==> config.mk <==
export PLATFORM = ihp-sg13g2
export DESIGN_NAME = mem_access_unit
export DESIGN_NICKNAME = d
export VERILOG_FILES = /design/src/rtl/mem_access_unit.sv
export SDC_FILE = /design/constraint.sdc
export NUM_CORES = 1
export LEC_CHECK = 0
export BUFFER_PORTS_ARGS = -buffer_cell sg13g2_buf_2
export CAP_MARGIN = 20
export CORE_AREA = 18 18 210 252
export CTS_BUF_LIST = sg13g2_buf_4 sg13g2_buf_8 sg13g2_buf_16
export CTS_CLUSTER_DIAMETER = 60
export DETAILED_ROUTE_END_ITERATION = 8
export DIE_AREA = 0 0 228 270
export PLACE_DENSITY_LB_ADDON = 0.3
export SYNTH_ARGS = -nofsm -noshare
export SYNTH_HDL_FRONTEND = slang
export SYNTH_SLANG_ARGS = --single-unit
==> constraint.sdc <==
create_clock -name clk -period 2.6 [get_ports clk]
set_clock_uncertainty 0.05 [all_clocks]
set_input_delay 0.13 -clock clk [delete_from_list [all_inputs] [get_ports clk]]
set_output_delay 0.13 -clock clk [all_outputs]
set_load 0.01 [all_outputs]
==> src/rtl/mem_access_unit.sv <==
// mem_access_unit: single-outstanding fetch/load/store controller between the
// multicycle control FSM and a variable-latency unified memory port.
// Generates byte enables, lane-replicated store data and extended load data.
// Optional build macro: MEM_MISALIGN_CHECK_EN. When it is defined, misaligned
// H/W accesses complete without touching memory and raise o_misalign.
module mem_access_unit #(
  parameter int ADDR_WIDTH = 32,
  parameter int DATA_WIDTH = 32,
  parameter int TIMEOUT    = 16
) (
  input  logic                  clk,
  input  logic                  arstn,
  input  logic                  i_req_valid,
  input  logic                  i_req_write,
  input  logic [ADDR_WIDTH-1:0] i_addr,
  input  logic [DATA_WIDTH-1:0] i_wdata,
  input  logic [2:0]            i_func_3,
  output logic                  o_req_ready,
  output logic                  o_stall,
  output logic                  o_done,
  output logic [DATA_WIDTH-1:0] o_rdata,
  output logic                  o_bus_error,
  output logic                  o_misalign,
  output logic                  o_mem_req,
  output logic                  o_mem_we,
  output logic [ADDR_WIDTH-1:0] o_mem_addr,
  output logic [DATA_WIDTH-1:0] o_mem_wdata,
  output logic [3:0]            o_mem_be,
  input  logic [DATA_WIDTH-1:0] i_mem_rdata,
  input  logic                  i_mem_ack
);

  typedef enum logic [1:0] {IDLE, REQ, RESP} state_e;

  state_e                state_q, state_d;
  logic [ADDR_WIDTH-1:0] addr_q, addr_d;
  logic [1:0]            off_q, off_d;
  logic [2:0]            func3_q, func3_d;
  logic                  we_q, we_d;
  logic [31:0]           wdata_q, wdata_d;
  logic [3:0]            be_q, be_d;
  logic [31:0]           cnt_q, cnt_d;
  logic [31:0]           rdata_q, rdata_d;
  logic                  bus_err_q, bus_err_d;
  logic                  misalign_q, misalign_d;
  logic                  misaligned;

  // Byte enables by size: func3[1:0] 00 byte, 01 half, anything else a full word.
  function automatic logic [3:0] lane_be(input logic [2:0] f3, input logic [1:0] off);
    case (f3[1:0])
      2'b00:   return 4'b0001 << off;
      2'b01:   return 4'b0011 << {off[1], 1'b0};
      default: return 4'b1111;
    endcase
  endfunction

  // Replicate right-aligned store data across every lane it could land in.
  function automatic logic [31:0] lane_wdata(input logic [2:0] f3, input logic [31:0] wd);
    case (f3[1:0])
      2'b00:   return {4{wd[7:0]}};
      2'b01:   return {2{wd[15:0]}};
      default: return wd;
    endcase
  endfunction

  // Pick the addressed byte/half out of the read word and extend it.
  function automatic logic [31:0] load_ext(input logic [2:0] f3, input logic [1:0] off,
                                           input logic [31:0] word);
    logic [7:0]  b;
    logic [15:0] h;
    b = 8'(word >> {off, 3'b000});
    h = 16'(word >> {off[1], 4'b0000});
    case (f3)
      3'b000:  return {{24{b[7]}}, b};
      3'b001:  return {{16{h[15]}}, h};
      3'b100:  return {24'b0, b};
      3'b101:  return {16'b0, h};
      default: return word;
    endcase
  endfunction

`ifdef MEM_MISALIGN_CHECK_EN
  // Half needs an even address, word needs a 4-byte aligned address.
  assign misaligned = ((i_func_3[1:0] == 2'b01) && i_addr[0]) ||
                      ((i_func_3[1:0] != 2'b00) && (i_func_3[1:0] != 2'b01) && (i_addr[1:0] != 2'b00));
`else
  assign misaligned = 1'b0;
`endif

  // Next-state and request latching for the IDLE -> REQ -> RESP sequence.
  always_comb begin
    state_d    = state_q;
    addr_d     = addr_q;
    off_d      = off_q;
    func3_d    = func3_q;
    we_d       = we_q;
    wdata_d    = wdata_q;
    be_d       = be_q;
    cnt_d      = cnt_q;
    rdata_d    = rdata_q;
    bus_err_d  = bus_err_q;
    misalign_d = misalign_q;
    case (state_q)
      IDLE: begin
        if (i_req_valid) begin
          addr_d     = {i_addr[ADDR_WIDTH-1:2], 2'b00};
          off_d      = i_addr[1:0];
          func3_d    = i_func_3;
          we_d       = i_req_write;
          wdata_d    = lane_wdata(i_func_3, i_wdata);
          be_d       = lane_be(i_func_3, i_addr[1:0]);
          cnt_d      = 32'd0;
          bus_err_d  = 1'b0;
          misalign_d = misaligned;
          if (misaligned) begin
            // Rejected access: skip memory entirely and report in RESP.
            we_d    = 1'b0;
            rdata_d = 32'd0;
            state_d = RESP;
          end else begin
            state_d = REQ;
          end
        end
      end
      REQ: begin
        // Ack takes priority over a timeout expiring in the same cycle.
        if (i_mem_ack) begin
          if (!we_q) rdata_d = load_ext(func3_q, off_q, i_mem_rdata);
          state_d = RESP;
        end else if ((TIMEOUT != 0) && (cnt_q == 32'(TIMEOUT - 1))) begin
          bus_err_d = 1'b1;
          rdata_d   = 32'd0;
          state_d   = RESP;
        end else begin
          cnt_d = cnt_q + 32'd1;
        end
      end
      RESP:    state_d = IDLE;
      default: state_d = IDLE;
    endcase
  end

  // State and request registers; async reset abandons any in-flight access.
  always_ff @(posedge clk or negedge arstn) begin
    if (!arstn) begin
      state_q    <= IDLE;
      addr_q     <= '0;
      off_q      <= 2'b00;
      func3_q    <= 3'b000;
      we_q       <= 1'b0;
      wdata_q    <= 32'd0;
      be_q       <= 4'b0000;
      cnt_q      <= 32'd0;
      rdata_q    <= 32'd0;
      bus_err_q  <= 1'b0;
      misalign_q <= 1'b0;
    end else begin
      state_q    <= state_d;
      addr_q     <= addr_d;
      off_q      <= off_d;
      func3_q    <= func3_d;
      we_q       <= we_d;
      wdata_q    <= wdata_d;
      be_q       <= be_d;
      cnt_q      <= cnt_d;
      rdata_q    <= rdata_d;
      bus_err_q  <= bus_err_d;
      misalign_q <= misalign_d;
    end
  end

  // Handshake and memory-port outputs decoded from the registered state.
  always_comb begin
    o_req_ready = (state_q == IDLE);
    o_stall     = (state_q == IDLE) ? i_req_valid : (state_q == REQ);
    o_done      = (state_q == RESP);
    o_bus_error = (state_q == RESP) && bus_err_q;
    o_misalign  = (state_q == RESP) && misalign_q;
    o_mem_req   = (state_q == REQ);
    o_mem_we    = (state_q == REQ) && we_q;
    o_mem_addr  = addr_q;
    o_mem_wdata = wdata_q;
    o_mem_be    = be_q;
    o_rdata     = rdata_q;
  end

endmodule

==> results_dict.tcl, run 1 <==
set metrics [dict create \
    status "finished with violations" \
    violations "fanout limit" \
    synthCells 750 \
    hold_path_depth 4 \
    finalCriticalPeriod_ps 1740 \
    grt_max_degree 17 \
    worstPathCellList "and4_1 > nand4_1 > nor4_2 > buf_1 > buf_1 > or3_2 > a21oi_1" \
    grt_pass1_vias 7257 \
    r2r_cells 7 \
    p_leak_nw 1770 \
    clock_path_buffers 3 \
    max_stage_delay_ps 290 \
    drive_gt1_share_pct 24.1 \
    drv_fanout 1 \
    die_h_um 270 \
    portBuffers 207 \
    clock-sinks 139 \
    hold_start "i_mem_rdata[12]" \
    mostFrequentLayoutCells "buf_2 (208), dfrbpq_1 (139), dlygate4sd3_1 (101)" \
    setup_slack_ps 858 \
    dp_hpwl_um 24400 \
    root_buffer "buf_8" \
    final_common_cell "buf_2" \
    syn_area_mm2 0.0131 \
    ir_worst_vdd_mv 12.2 \
    fmax_mhz 574 \
    crit_fanout 8 \
    critical_path.top_delay_family "simple AND/OR/NAND/NOR gates" \
    hold_slack_ps 38.8 \
    regArea_mm2 0.00681 \
    wl_per_cell_um 29.0 \
    ys_warn_count 1 \
    core_mm2 0.0442 \
    grt.total_usage_pct 7.06 \
    die_w_um 228 \
    num-fill-cells 2679 \
    first_pass_iters 4 \
    p_comb_share_pct 21.3 \
    criticalPathCategory "reg -> reg" \
    ys_ff_latch 139 \
    ys.flop_type "dfrbpq_1" \
    worst_pin_slew_ps 403 \
    setup_viol 0 \
    slowest_stage "nor4_2" \
    well_tap_count 0 \
    vias_per_cell 5.88 \
    fin_area_mm2 0.0181 \
    fin_cells 1141 \
    pre_cts_ws_ps 882 \
    hold_viol_final 0 \
    start_util_pct 29.7 \
    power_density_mw_per_mm2 473 \
    cp-start-kind "register" \
    arrival_ps 1930 \
    diodes 0 \
    cp.buffers_inverters 2 \
    crit_start "cnt_q[0]$_DFFE_PN0P_" \
    holdCritPathClass "in -> reg" \
    rsz0062_at_grt "no" \
    cts_resized 0 \
    setup_tns_ps 0 \
    totalWireLength_um 33000 \
    cp_common_cell "buf_1" \
    worst_setup_path_end_kind "register" \
    nets 1236 \
    postCtsSetupBuffers 0 \
    vias 6709 \
    post-route-util_pct 41.1 \
    yosysSeqAreaShare_pct 51.9 \
    numCtsBuffers 49 \
    switching_share_pct 23.0 \
    antenna_found_initial 0 \
    synth.avg_cell_area_um2 17.5 \
    row_count 61 \
    die_area_mm2 0.0616 \
    drt-initial-drc-count 279 \
    grt_pass1_wl_um 50700 \
    seqPwrFrac_pct 48.1 \
    regToRegStartpoint "cnt_q[0]$_DFFE_PN0P_" \
    top_level_ports 211 \
    drcViolationCount 0 \
    fin_crit_sh_pct 67.0 \
    placedInstanceArea_mm2 0.0149 \
    detail-route-antenna-nets 0 \
    routabilityCongestion 0.576 \
    p_int_mw 6.60 \
    slew_headroom_pct 83.9 \
    syn_to_final_growth_pct 38.1 \
    cts_max_level 5 \
    path_clk_slew_ps 30 \
    grt_overflow 0 \
    cap_violations 0 \
    dp_cells 980 \
    synth.distinct_cells 36 \
    cp_num_cells 7 \
    multi_input_area_mm2 0.00548 \
    worst_ep_required_time_ps 2790 \
    cts_tree "built" \
    pwr-share-clk_pct 30.6 \
    slew_viol_final 0 \
    net-switching-power_mw 1.97 \
    total_power_mw 8.57 \
    clk_latency_ps 370 \
]
==> state kept, by name (all words and copies together) (netlist names) <==
register,flops
off_q,2
o_mem_be,4
state_q,2
o_mem_addr,30
func3_q,3
o_mem_wdata,32
cnt_q,32
o_rdata,32
we_q,1
bus_err_q,1
==> cell type report <==
class	instances	share of cell area [%]
Clock buffer	49	8.30
Timing Repair Buffer	395	22.9
Multi-Input combinational cell	527	30.2
Tie cell	3	0.120
Inverter	17	0.510
Sequential cell	139	37.6
Clock inverter	11	0.330
==> worst min-delay path: cells and delay by family <==
family                 cells  cell delay, ps
AO/OA/AOI/OAI              3             230
buffers and inverters      1              70
==> cells in the mapped netlist, drive strengths merged, types with 3 or more instances <==
cell,number,area [um2]
a21oi,65,590
inv,17,92.5
buf,66,735
dfrbpq,139,6810
mux2,51,925
a22oi,12,130
or3,7,99.8
nor4,20,240
nand4,19,207
and4,8,118
and2,22,200
o21ai,45,408
nor3,14,149
nor2b,27,245
nand3,56,508
nor2,45,337
xnor2,3,43.5
nand3b,17,216
a21o,22,279
nand2b,17,160
nand2,71,519
==> what timing repair did <==
action | 4_1_cts | 5_1_grt
hold buffers | 101 | 0
endpoints found under the hold margin | 97 | 0
endpoints found under the setup margin | 0 | 0
==> per-layer routing <==
metal	track usage, %	up-vias	wire, um
Metal1	-	3510	-
Metal2	16.6	3098	16700
Metal3	12.1	101	15700
Metal4	0.0282	0	578
Metal5	0	-	0
==> cell families (layout without fill, tap and decap cells) <==
group / after synthesis / in the layout / synth area share (%)
and+or+nand+nor: 326 / 326 / 23.2
other: 1 / 3 / 0.0553
xor gates and xnor gates: 5 / 5 / 0.553
AOI/OAI and AO/OA: 144 / 144 / 10.7
DFF: 139 / 139 / 51.9
muxes: 52 / 52 / 7.34
buffers and inverters: 83 / 472 / 6.30
==> power by group through the flow <==
stage	Sequential (mW)	Combinational, mW	Clock [mW]
after floorplan	4.19	0.846	0
after global placement	4.14	1.73	0
after detailed placement	4.14	1.74	0
after CTS	4.13	1.84	2.66
after global routing	4.19	2.02	2.76
final	4.12	1.83	2.62
==> worst paths after layout <==
check | to | slack [ps]
max | cnt_q[12]$_DFFE_PN0P_ | 860
min | o_rdata[12]$_DFFE_PN0P_ | 40
max reg2reg | cnt_q[12]$_DFFE_PN0P_ | 860
min reg2reg | o_mem_wdata[27]$_DFFE_PN0P_ | 230
max in group asynchronous | o_rdata[9]$_DFFE_PN0P_ | 1330
min in group asynchronous | o_mem_addr[27]$_DFFE_PN0P_ | 340
(Power assumes the default switching activity.)
==> inputs of run 2 (changes only) <==
==> constraint.sdc (replaced) <==
create_clock -name clk -period 1.6 [get_ports clk]
set_clock_uncertainty 0.05 [all_clocks]
set_input_delay 0.08 -clock clk [delete_from_list [all_inputs] [get_ports clk]]
set_output_delay 0.08 -clock clk [all_outputs]
set_load 0.01 [all_outputs]
==> run 2 against run 1 <==
Maximum frequency up 17%. Largest cell class unchanged. Setup slack worse by 750 ps. Critical path depth stayed put. Non-clock buffer count increased by 32. Largest power group unchanged. Combinational power grew 67%. Clock-buffer cell count is the same. Wire length grew 1.0%. Via count up 1.4%. Critical endpoint is now o_rdata[14]$_DFFE_PN0P_. First-iteration DRC count decreased by 2.5%. The run still ends with fanout limit unresolved.
==> results_dict.tcl, run 2 (synthesis gave the netlist of run 1 again) <==
set metrics [dict create \
    die_h_um 270 \
    setup_viol 0 \
    grt_max_degree 17 \
    finalCriticalPeriod_ps 1490 \
    p_int_mw 10.8 \
    rsz0062_at_grt "yes" \
    totalWireLength_um 33400 \
    path_clk_slew_ps 30 \
    arrival_ps 1700 \
    detail-route-antenna-nets 0 \
    holdCritPathClass "in -> reg" \
    dp_hpwl_um 24800 \
    r2r_cells 7 \
    mostFrequentLayoutCells "buf_2 (229), dfrbpq_1 (139), dlygate4sd3_1 (110)" \
    vias 6802 \
    numCtsBuffers 49 \
    drt-initial-drc-count 272 \
    net-switching-power_mw 3.22 \
    top_level_ports 211 \
    power_density_mw_per_mm2 755 \
    cp-start-kind "register" \
    slew_viol_final 0 \
    r2r_setup_slack_ps 110 \
    first_pass_iters 4 \
    well_tap_count 0 \
    portBuffers 207 \
    setup_tns_ps 0 \
    drv_fanout 1 \
    start_util_pct 29.7 \
    die_w_um 228 \
    clock-sinks 139 \
    die_area_mm2 0.0616 \
    wl_metal4_um 743 \
    grt_overflow 0 \
    status "finished with violations" \
    ir_worst_vdd_mv 22.0 \
    grt.total_usage_pct 7.17 \
    vias_per_cell 5.80 \
    fin_area_mm2 0.0186 \
    switching_share_pct 23.0 \
    fin_crit_sh_pct 93.0 \
    clock_path_buffers 3 \
    worst_pin_slew_ps 383 \
    row_count 61 \
    clk_latency_ps 380 \
    p_leak_nw 1750 \
    violations "fanout limit" \
    antenna_found_initial 0 \
    grt_pass1_vias 7198 \
    reg2reg_to "o_rdata[14]$_DFFE_PN0P_" \
    worst_setup_path_end_kind "register" \
    hold_viol_final 0 \
    crit_fanout 8 \
    criticalPathCategory "reg -> reg" \
    grt_pass1_wl_um 50900 \
    final_common_cell "buf_2" \
    hold_start "i_func_3[0]" \
    routabilityCongestion 0.577 \
    wl_per_cell_um 28.4 \
    hold_path_depth 3 \
    crit_start "cnt_q[1]$_DFFE_PN0P_" \
    seqPwrFrac_pct 47.8 \
    wl_metal2_um 17000 \
    syn_to_final_growth_pct 41.3 \
    wl_metal3_um 15600 \
    pwr-share-clk_pct 30.5 \
    placedInstanceArea_mm2 0.0152 \
    worst_ep_required_time_ps 1820 \
    cap_violations 0 \
    pre_cts_ws_ps 92.7 \
    drcViolationCount 0 \
    num-fill-cells 2644 \
    diodes 0 \
    fmax_mhz 672 \
    regToRegStartpoint "cnt_q[1]$_DFFE_PN0P_" \
    root_buffer "buf_8" \
    worstHoldEndpoint "func3_q[0]$_DFFE_PN0P_" \
    drive_gt1_share_pct 25.9 \
    nets 1268 \
    core_mm2 0.0442 \
    p_comb_share_pct 21.7 \
    setup_slack_ps 113 \
    cts_tree "built" \
    cts_max_level 5 \
    slew_headroom_pct 84.7 \
]
[run 2: cell types whose count changed in the layout (fill, tap and decap cells not counted)]
cell	change
buf_4	+5
buf_1	-5
buf_8	+2
buf_2	+21
dlygate4sd3_1	+9
and4_1	-1
and4_2	+1
[run 2: worst max-delay path by stage]
stage | to | slack (ps)
2_1_floorplan | o_rdata[10]$_DFFE_PN0P_ | 260
3_3_place_gp | o_rdata[13]$_DFFE_PN0P_ | 110
3_5_place_dp | o_rdata[7]$_DFFE_PN0P_ | 90
4_1_cts | cnt_q[14]$_DFFE_PN0P_ | 90
5_1_grt | cnt_q[22]$_DFFE_PN0P_ | -6
6_report | o_rdata[14]$_DFFE_PN0P_ | 110
[run 2: area by class of cell]
| cell class | instances | area (um2) | share of cell area (%) |
|---|---|---|---|
| Sequential cell | 139 | 6810 | 36.7 |
| Multi-Input combinational cell | 527 | 5480 | 29.6 |
| Timing Repair Buffer | 427 | 4580 | 24.7 |
| Clock buffer | 49 | 1500 | 8.11 |
| Inverter | 17 | 92.5 | 0.499 |
| Clock inverter | 11 | 59.9 | 0.323 |
| Tie cell | 3 | 21.8 | 0.117 |
[run 2: stage by stage]
step / power (mW) / utilization [%] / instances / hold WS (ps)
CTS: 14.1 / 41.9 / 1170 / 0.870
global route: 14.7 / 42.0 / 1173 / 35.6
detailed placement: 9.62 / 34.4 / 1002 / 194
floorplan: 8.18 / - / 752 / 126
global placement: 9.60 / 34.4 / 1002 / 191
finish: 14.0 / 42.0 / 1173 / 33.6
[run 2: metal layers]
metal	track usage, %	up-vias	part of all wire, %
Metal4	0.190	0	2.2
Metal2	17.4	3123	51
Metal3	11.6	105	47
Metal1	-	3574	-
Metal5	0	-	0
[run 2: what timing repair did]
action	4_1_cts	5_1_grt
setup endpoints to repair	0	5
setup buffers	0	1
hold buffers	108	2
hold endpoints to repair	107	2
gates resized for setup	0	3
[run 2: critical path, stage by stage, from the launching register on]
cell and delay (ps):
dfrbpq_1 210, and4_2 240, and4_1 190, nand4_1 130, buf_2 140, and2_1 120
buf_1 160, a21o_1 150
[run 2: power by group through the flow]
stage	combinational [mW]	clock, mW	sequential, mW
floorplan	1.37	0	6.80
global placement	2.86	0	6.74
detailed placement	2.89	0	6.73
CTS	3.06	4.32	6.71
global route	3.36	4.51	6.81
finish	3.05	4.27	6.70
==> inputs of run 3 (changes only) <==
--- a/config.mk
+++ b/config.mk
@@ -5,13 +5,14 @@
 export SDC_FILE = /design/constraint.sdc
 export NUM_CORES = 1
 export LEC_CHECK = 0
+export ABC_AREA = 1
 export BUFFER_PORTS_ARGS = -buffer_cell sg13g2_buf_2
 export CAP_MARGIN = 20
-export CORE_AREA = 18 18 210 252
+export CORE_AREA = 18 18 203 243
 export CTS_BUF_LIST = sg13g2_buf_4 sg13g2_buf_8 sg13g2_buf_16
 export CTS_CLUSTER_DIAMETER = 60
 export DETAILED_ROUTE_END_ITERATION = 8
-export DIE_AREA = 0 0 228 270
+export DIE_AREA = 0 0 221 261
 export PLACE_DENSITY_LB_ADDON = 0.3
 export SYNTH_ARGS = -nofsm -noshare
 export SYNTH_HDL_FRONTEND = slang
==> run 3 against run 2 <==
The run still ends with fanout limit unresolved. Sequential cell count is the same. Via count down 4.0%. Cell count is 1.2% higher. Maximum frequency shrank 5.2%. First-iteration DRC count rose by 12%. Sequential power up 1%. Clock power about the same. Setup slack got worse by 81 ps. Synthesized area decreased by 7.8%. Synthesized cell count decreased by 3.7%. Critical path type unchanged. Largest power group unchanged. Highest routed layer is now Metal5.
==> results_dict.tcl, run 3 <==
set metrics [dict create \
    net-switching-power_mw 3.56 \
    worst_ep_required_time_ps 1800 \
    root_buffer "buf_8" \
    clock-sinks 139 \
    p_comb_share_pct 25.4 \
    drcViolationCount 0 \
    placedInstanceArea_mm2 0.0149 \
    r2r_cells 11 \
    finalCriticalPeriod_ps 1570 \
    drv_fanout 1 \
    arrival_ps 1770 \
    ir_worst_vdd_mv 11.6 \
    violations "fanout limit" \
    syn_area_mm2 0.0121 \
    cap_violations 0 \
    core_mm2 0.0411 \
    mostFrequentLayoutCells "buf_2 (226), dfrbpq_1 (138), inv_1 (108)" \
    grt_overflow 0 \
    p_leak_nw 1580 \
    grt.total_usage_pct 7.35 \
    cp.buffers_inverters 0 \
    holdCritPathClass "in -> reg" \
    vias 6527 \
    crit_start "cnt_q[8]$_DFFE_PN0P_" \
    ys.flop_type "dfrbpq_1" \
    dp_hpwl_um 25100 \
    synth.distinct_cells 30 \
    dp_cells 1026 \
    drive_gt1_share_pct 26.8 \
    grt_pass1_vias 6784 \
    rsz0062_at_grt "yes" \
    grt_max_degree 17 \
    die_h_um 261 \
    detail-route-antenna-nets 0 \
    clk_latency_ps 370 \
    slew_headroom_pct 88.3 \
    status "finished with violations" \
    die_area_mm2 0.0577 \
    worst_setup_path_end_kind "register" \
    top_level_ports 211 \
    yosysMostFrequentCell "dfrbpq_1" \
    cts_tree "built" \
    fin_cells 1187 \
    syn_to_final_growth_pct 49.9 \
    criticalPathCategory "reg -> reg" \
    reg2reg_to "cnt_q[27]$_DFFE_PN0P_" \
    worstPathCellList "nand3_1 > nor2_2 > nand4_1 > nor3_2 > nand4_1 > nor3_2 > nand4_1 > nor3_2 > nand3_1 > nand2_1 > nor2b_2" \
    die_w_um 221 \
    post-route-util_pct 44.2 \
    fin_area_mm2 0.0182 \
    path_clk_slew_ps 30 \
    diodes 0 \
    total_power_mw 14.8 \
    worst_pin_slew_ps 294 \
    portBuffers 207 \
    synth.avg_cell_area_um2 16.8 \
    max_stage_delay_ps 180 \
    slew_viol_final 0 \
    worstSetupEndpoint "cnt_q[27]$_DFFE_PN0P_" \
    nets 1282 \
    clock_path_buffers 3 \
    r2r_setup_slack_ps 30 \
    start_util_pct 29.5 \
    cp-start-kind "register" \
    crit_fanout 4 \
    hold_path_depth 3 \
    critical_path.top_delay_family "simple AND/OR/NAND/NOR gates" \
    cp_num_cells 11 \
    wl_per_cell_um 27.1 \
    hold_slack_ps 19.7 \
    yosysTopAreaCell "dfrbpq_1" \
    p_int_mw 11.2 \
    drt-initial-drc-count 305 \
    routabilityCongestion 0.570 \
    seqPwrFrac_pct 46.0 \
    ys_ff_latch 139 \
    final_common_cell "buf_2" \
    numCtsBuffers 49 \
    synth_top_cells_by_area "dfrbpq_1 (56%), mux2_1 (6.9%), o21ai_1 (6.1%), inv_1 (4.4%), nand2_1 (4.2%)" \
    cts_max_level 5 \
    vias_per_cell 5.50 \
    yosysSeqAreaShare_pct 56.2 \
    fin_crit_sh_pct 98.0 \
    well_tap_count 0 \
    synthTopCellsByCount "dfrbpq_1 (139), inv_1 (97), o21ai_1 (81)" \
    antenna_found_initial 0 \
    switching_share_pct 24.1 \
    first_pass_iters 4 \
    ys_warn_count 1 \
    setup_viol 0 \
    synth_top_area_share_pct 56.2 \
    slowest_stage "dfrbpq_1" \
    regToRegStartpoint "cnt_q[8]$_DFFE_PN0P_" \
    grt_pass1_wl_um 48100 \
    synthCells 722 \
    row_count 59 \
    pwr-share-clk_pct 28.7 \
    fmax_mhz 638 \
    totalWireLength_um 32200 \
    hold_viol_final 0 \
    power_density_mw_per_mm2 815 \
]
[run 3: worst reg2reg max path, stage by stage, from the launching register on]
cell      delay [ps]
dfrbpq_1         180
nand3_1          110
nor2_2            70
nand4_1          140
nor3_2           110
nand4_1          140
nor3_2            90
nand4_1          150
nor3_2           140
nand3_1          120
nand2_1           50
nor2b_2           90
[run 3: worst min-delay path by stage]
stage	to	from
after global placement	o_mem_wdata[17]$_DFFE_PN0P_	i_wdata[17]
after CTS	o_rdata[0]$_DFFE_PN0P_	i_mem_rdata[0]
after global routing	o_rdata[9]$_DFFE_PN0P_	i_mem_rdata[9]
after detailed placement	o_mem_wdata[17]$_DFFE_PN0P_	i_wdata[17]
final	func3_q[1]$_DFFE_PN0P_	i_func_3[1]
after floorplan	bus_err_q$_DFFE_PN0P_	arstn
[run 3: cells by family after synthesis]
logic type | Yosys count | share of synthesized area (%)
AO/OA/AOI/OAI | 163 | 13.2
XOR/XNOR | 1 | 0.120
flip-flops | 139 | 56.2
AND/OR/NAND/NOR | 235 | 16.5
multiplexers | 46 | 6.89
other | 1 | 0.0599
buffers and inverters | 137 | 6.97
[run 3: what timing repair did]
action | 4_1_cts | 5_1_grt
hold endpoints to repair | 94 | 1
resized for setup | 2 | 16
pin swaps | 0 | 6
setup endpoints to repair | 4 | 57
setup buffers | 0 | 4
hold buffers | 97 | 1
[run 3: per-layer routing]
| metal | routed length [um] | up-vias | share of wire (%) | track usage (%) |
|---|---|---|---|---|
| Metal1 | - | 3466 | - | - |
| Metal2 | 17000 | 2928 | 53 | 18.0 |
| Metal3 | 14200 | 131 | 44 | 11.8 |
| Metal4 | 980 | 2 | 3.0 | 0.127 |
| Metal5 | 3 | - | 0.0093 | 0 |
[run 3: cell type report]
class | instances | area, um2
repair buffers | 441 | 4690
multi-input cells | 445 | 4520
tie cells | 3 | 21.8
fillers | 2441 | 23000
clock inverters | 11 | 59.9
flip-flops and latches | 139 | 6810
clock buffers | 49 | 1500
inverters | 99 | 543
[run 3: power by group through the flow]
stage          clock [mW]  combinational (mW)  sequential (mW)
6_report             4.24                3.75             6.80
3_3_place_gp            0                3.57             6.84
2_1_floorplan           0                1.62             6.95
5_1_grt              4.48                4.13             6.92
3_5_place_dp            0                3.60             6.83
4_1_cts              4.29                3.78             6.82
[run 3: through the flow]
step | setup slack (ps) | setup TNS (ps)
global placement | 17.7 | 0
finish | 31.5 | 0
CTS | 14.1 | 0
detailed placement | -13.4 | -13.8
floorplan | 74.0 | 0
global route | -169 | -3250
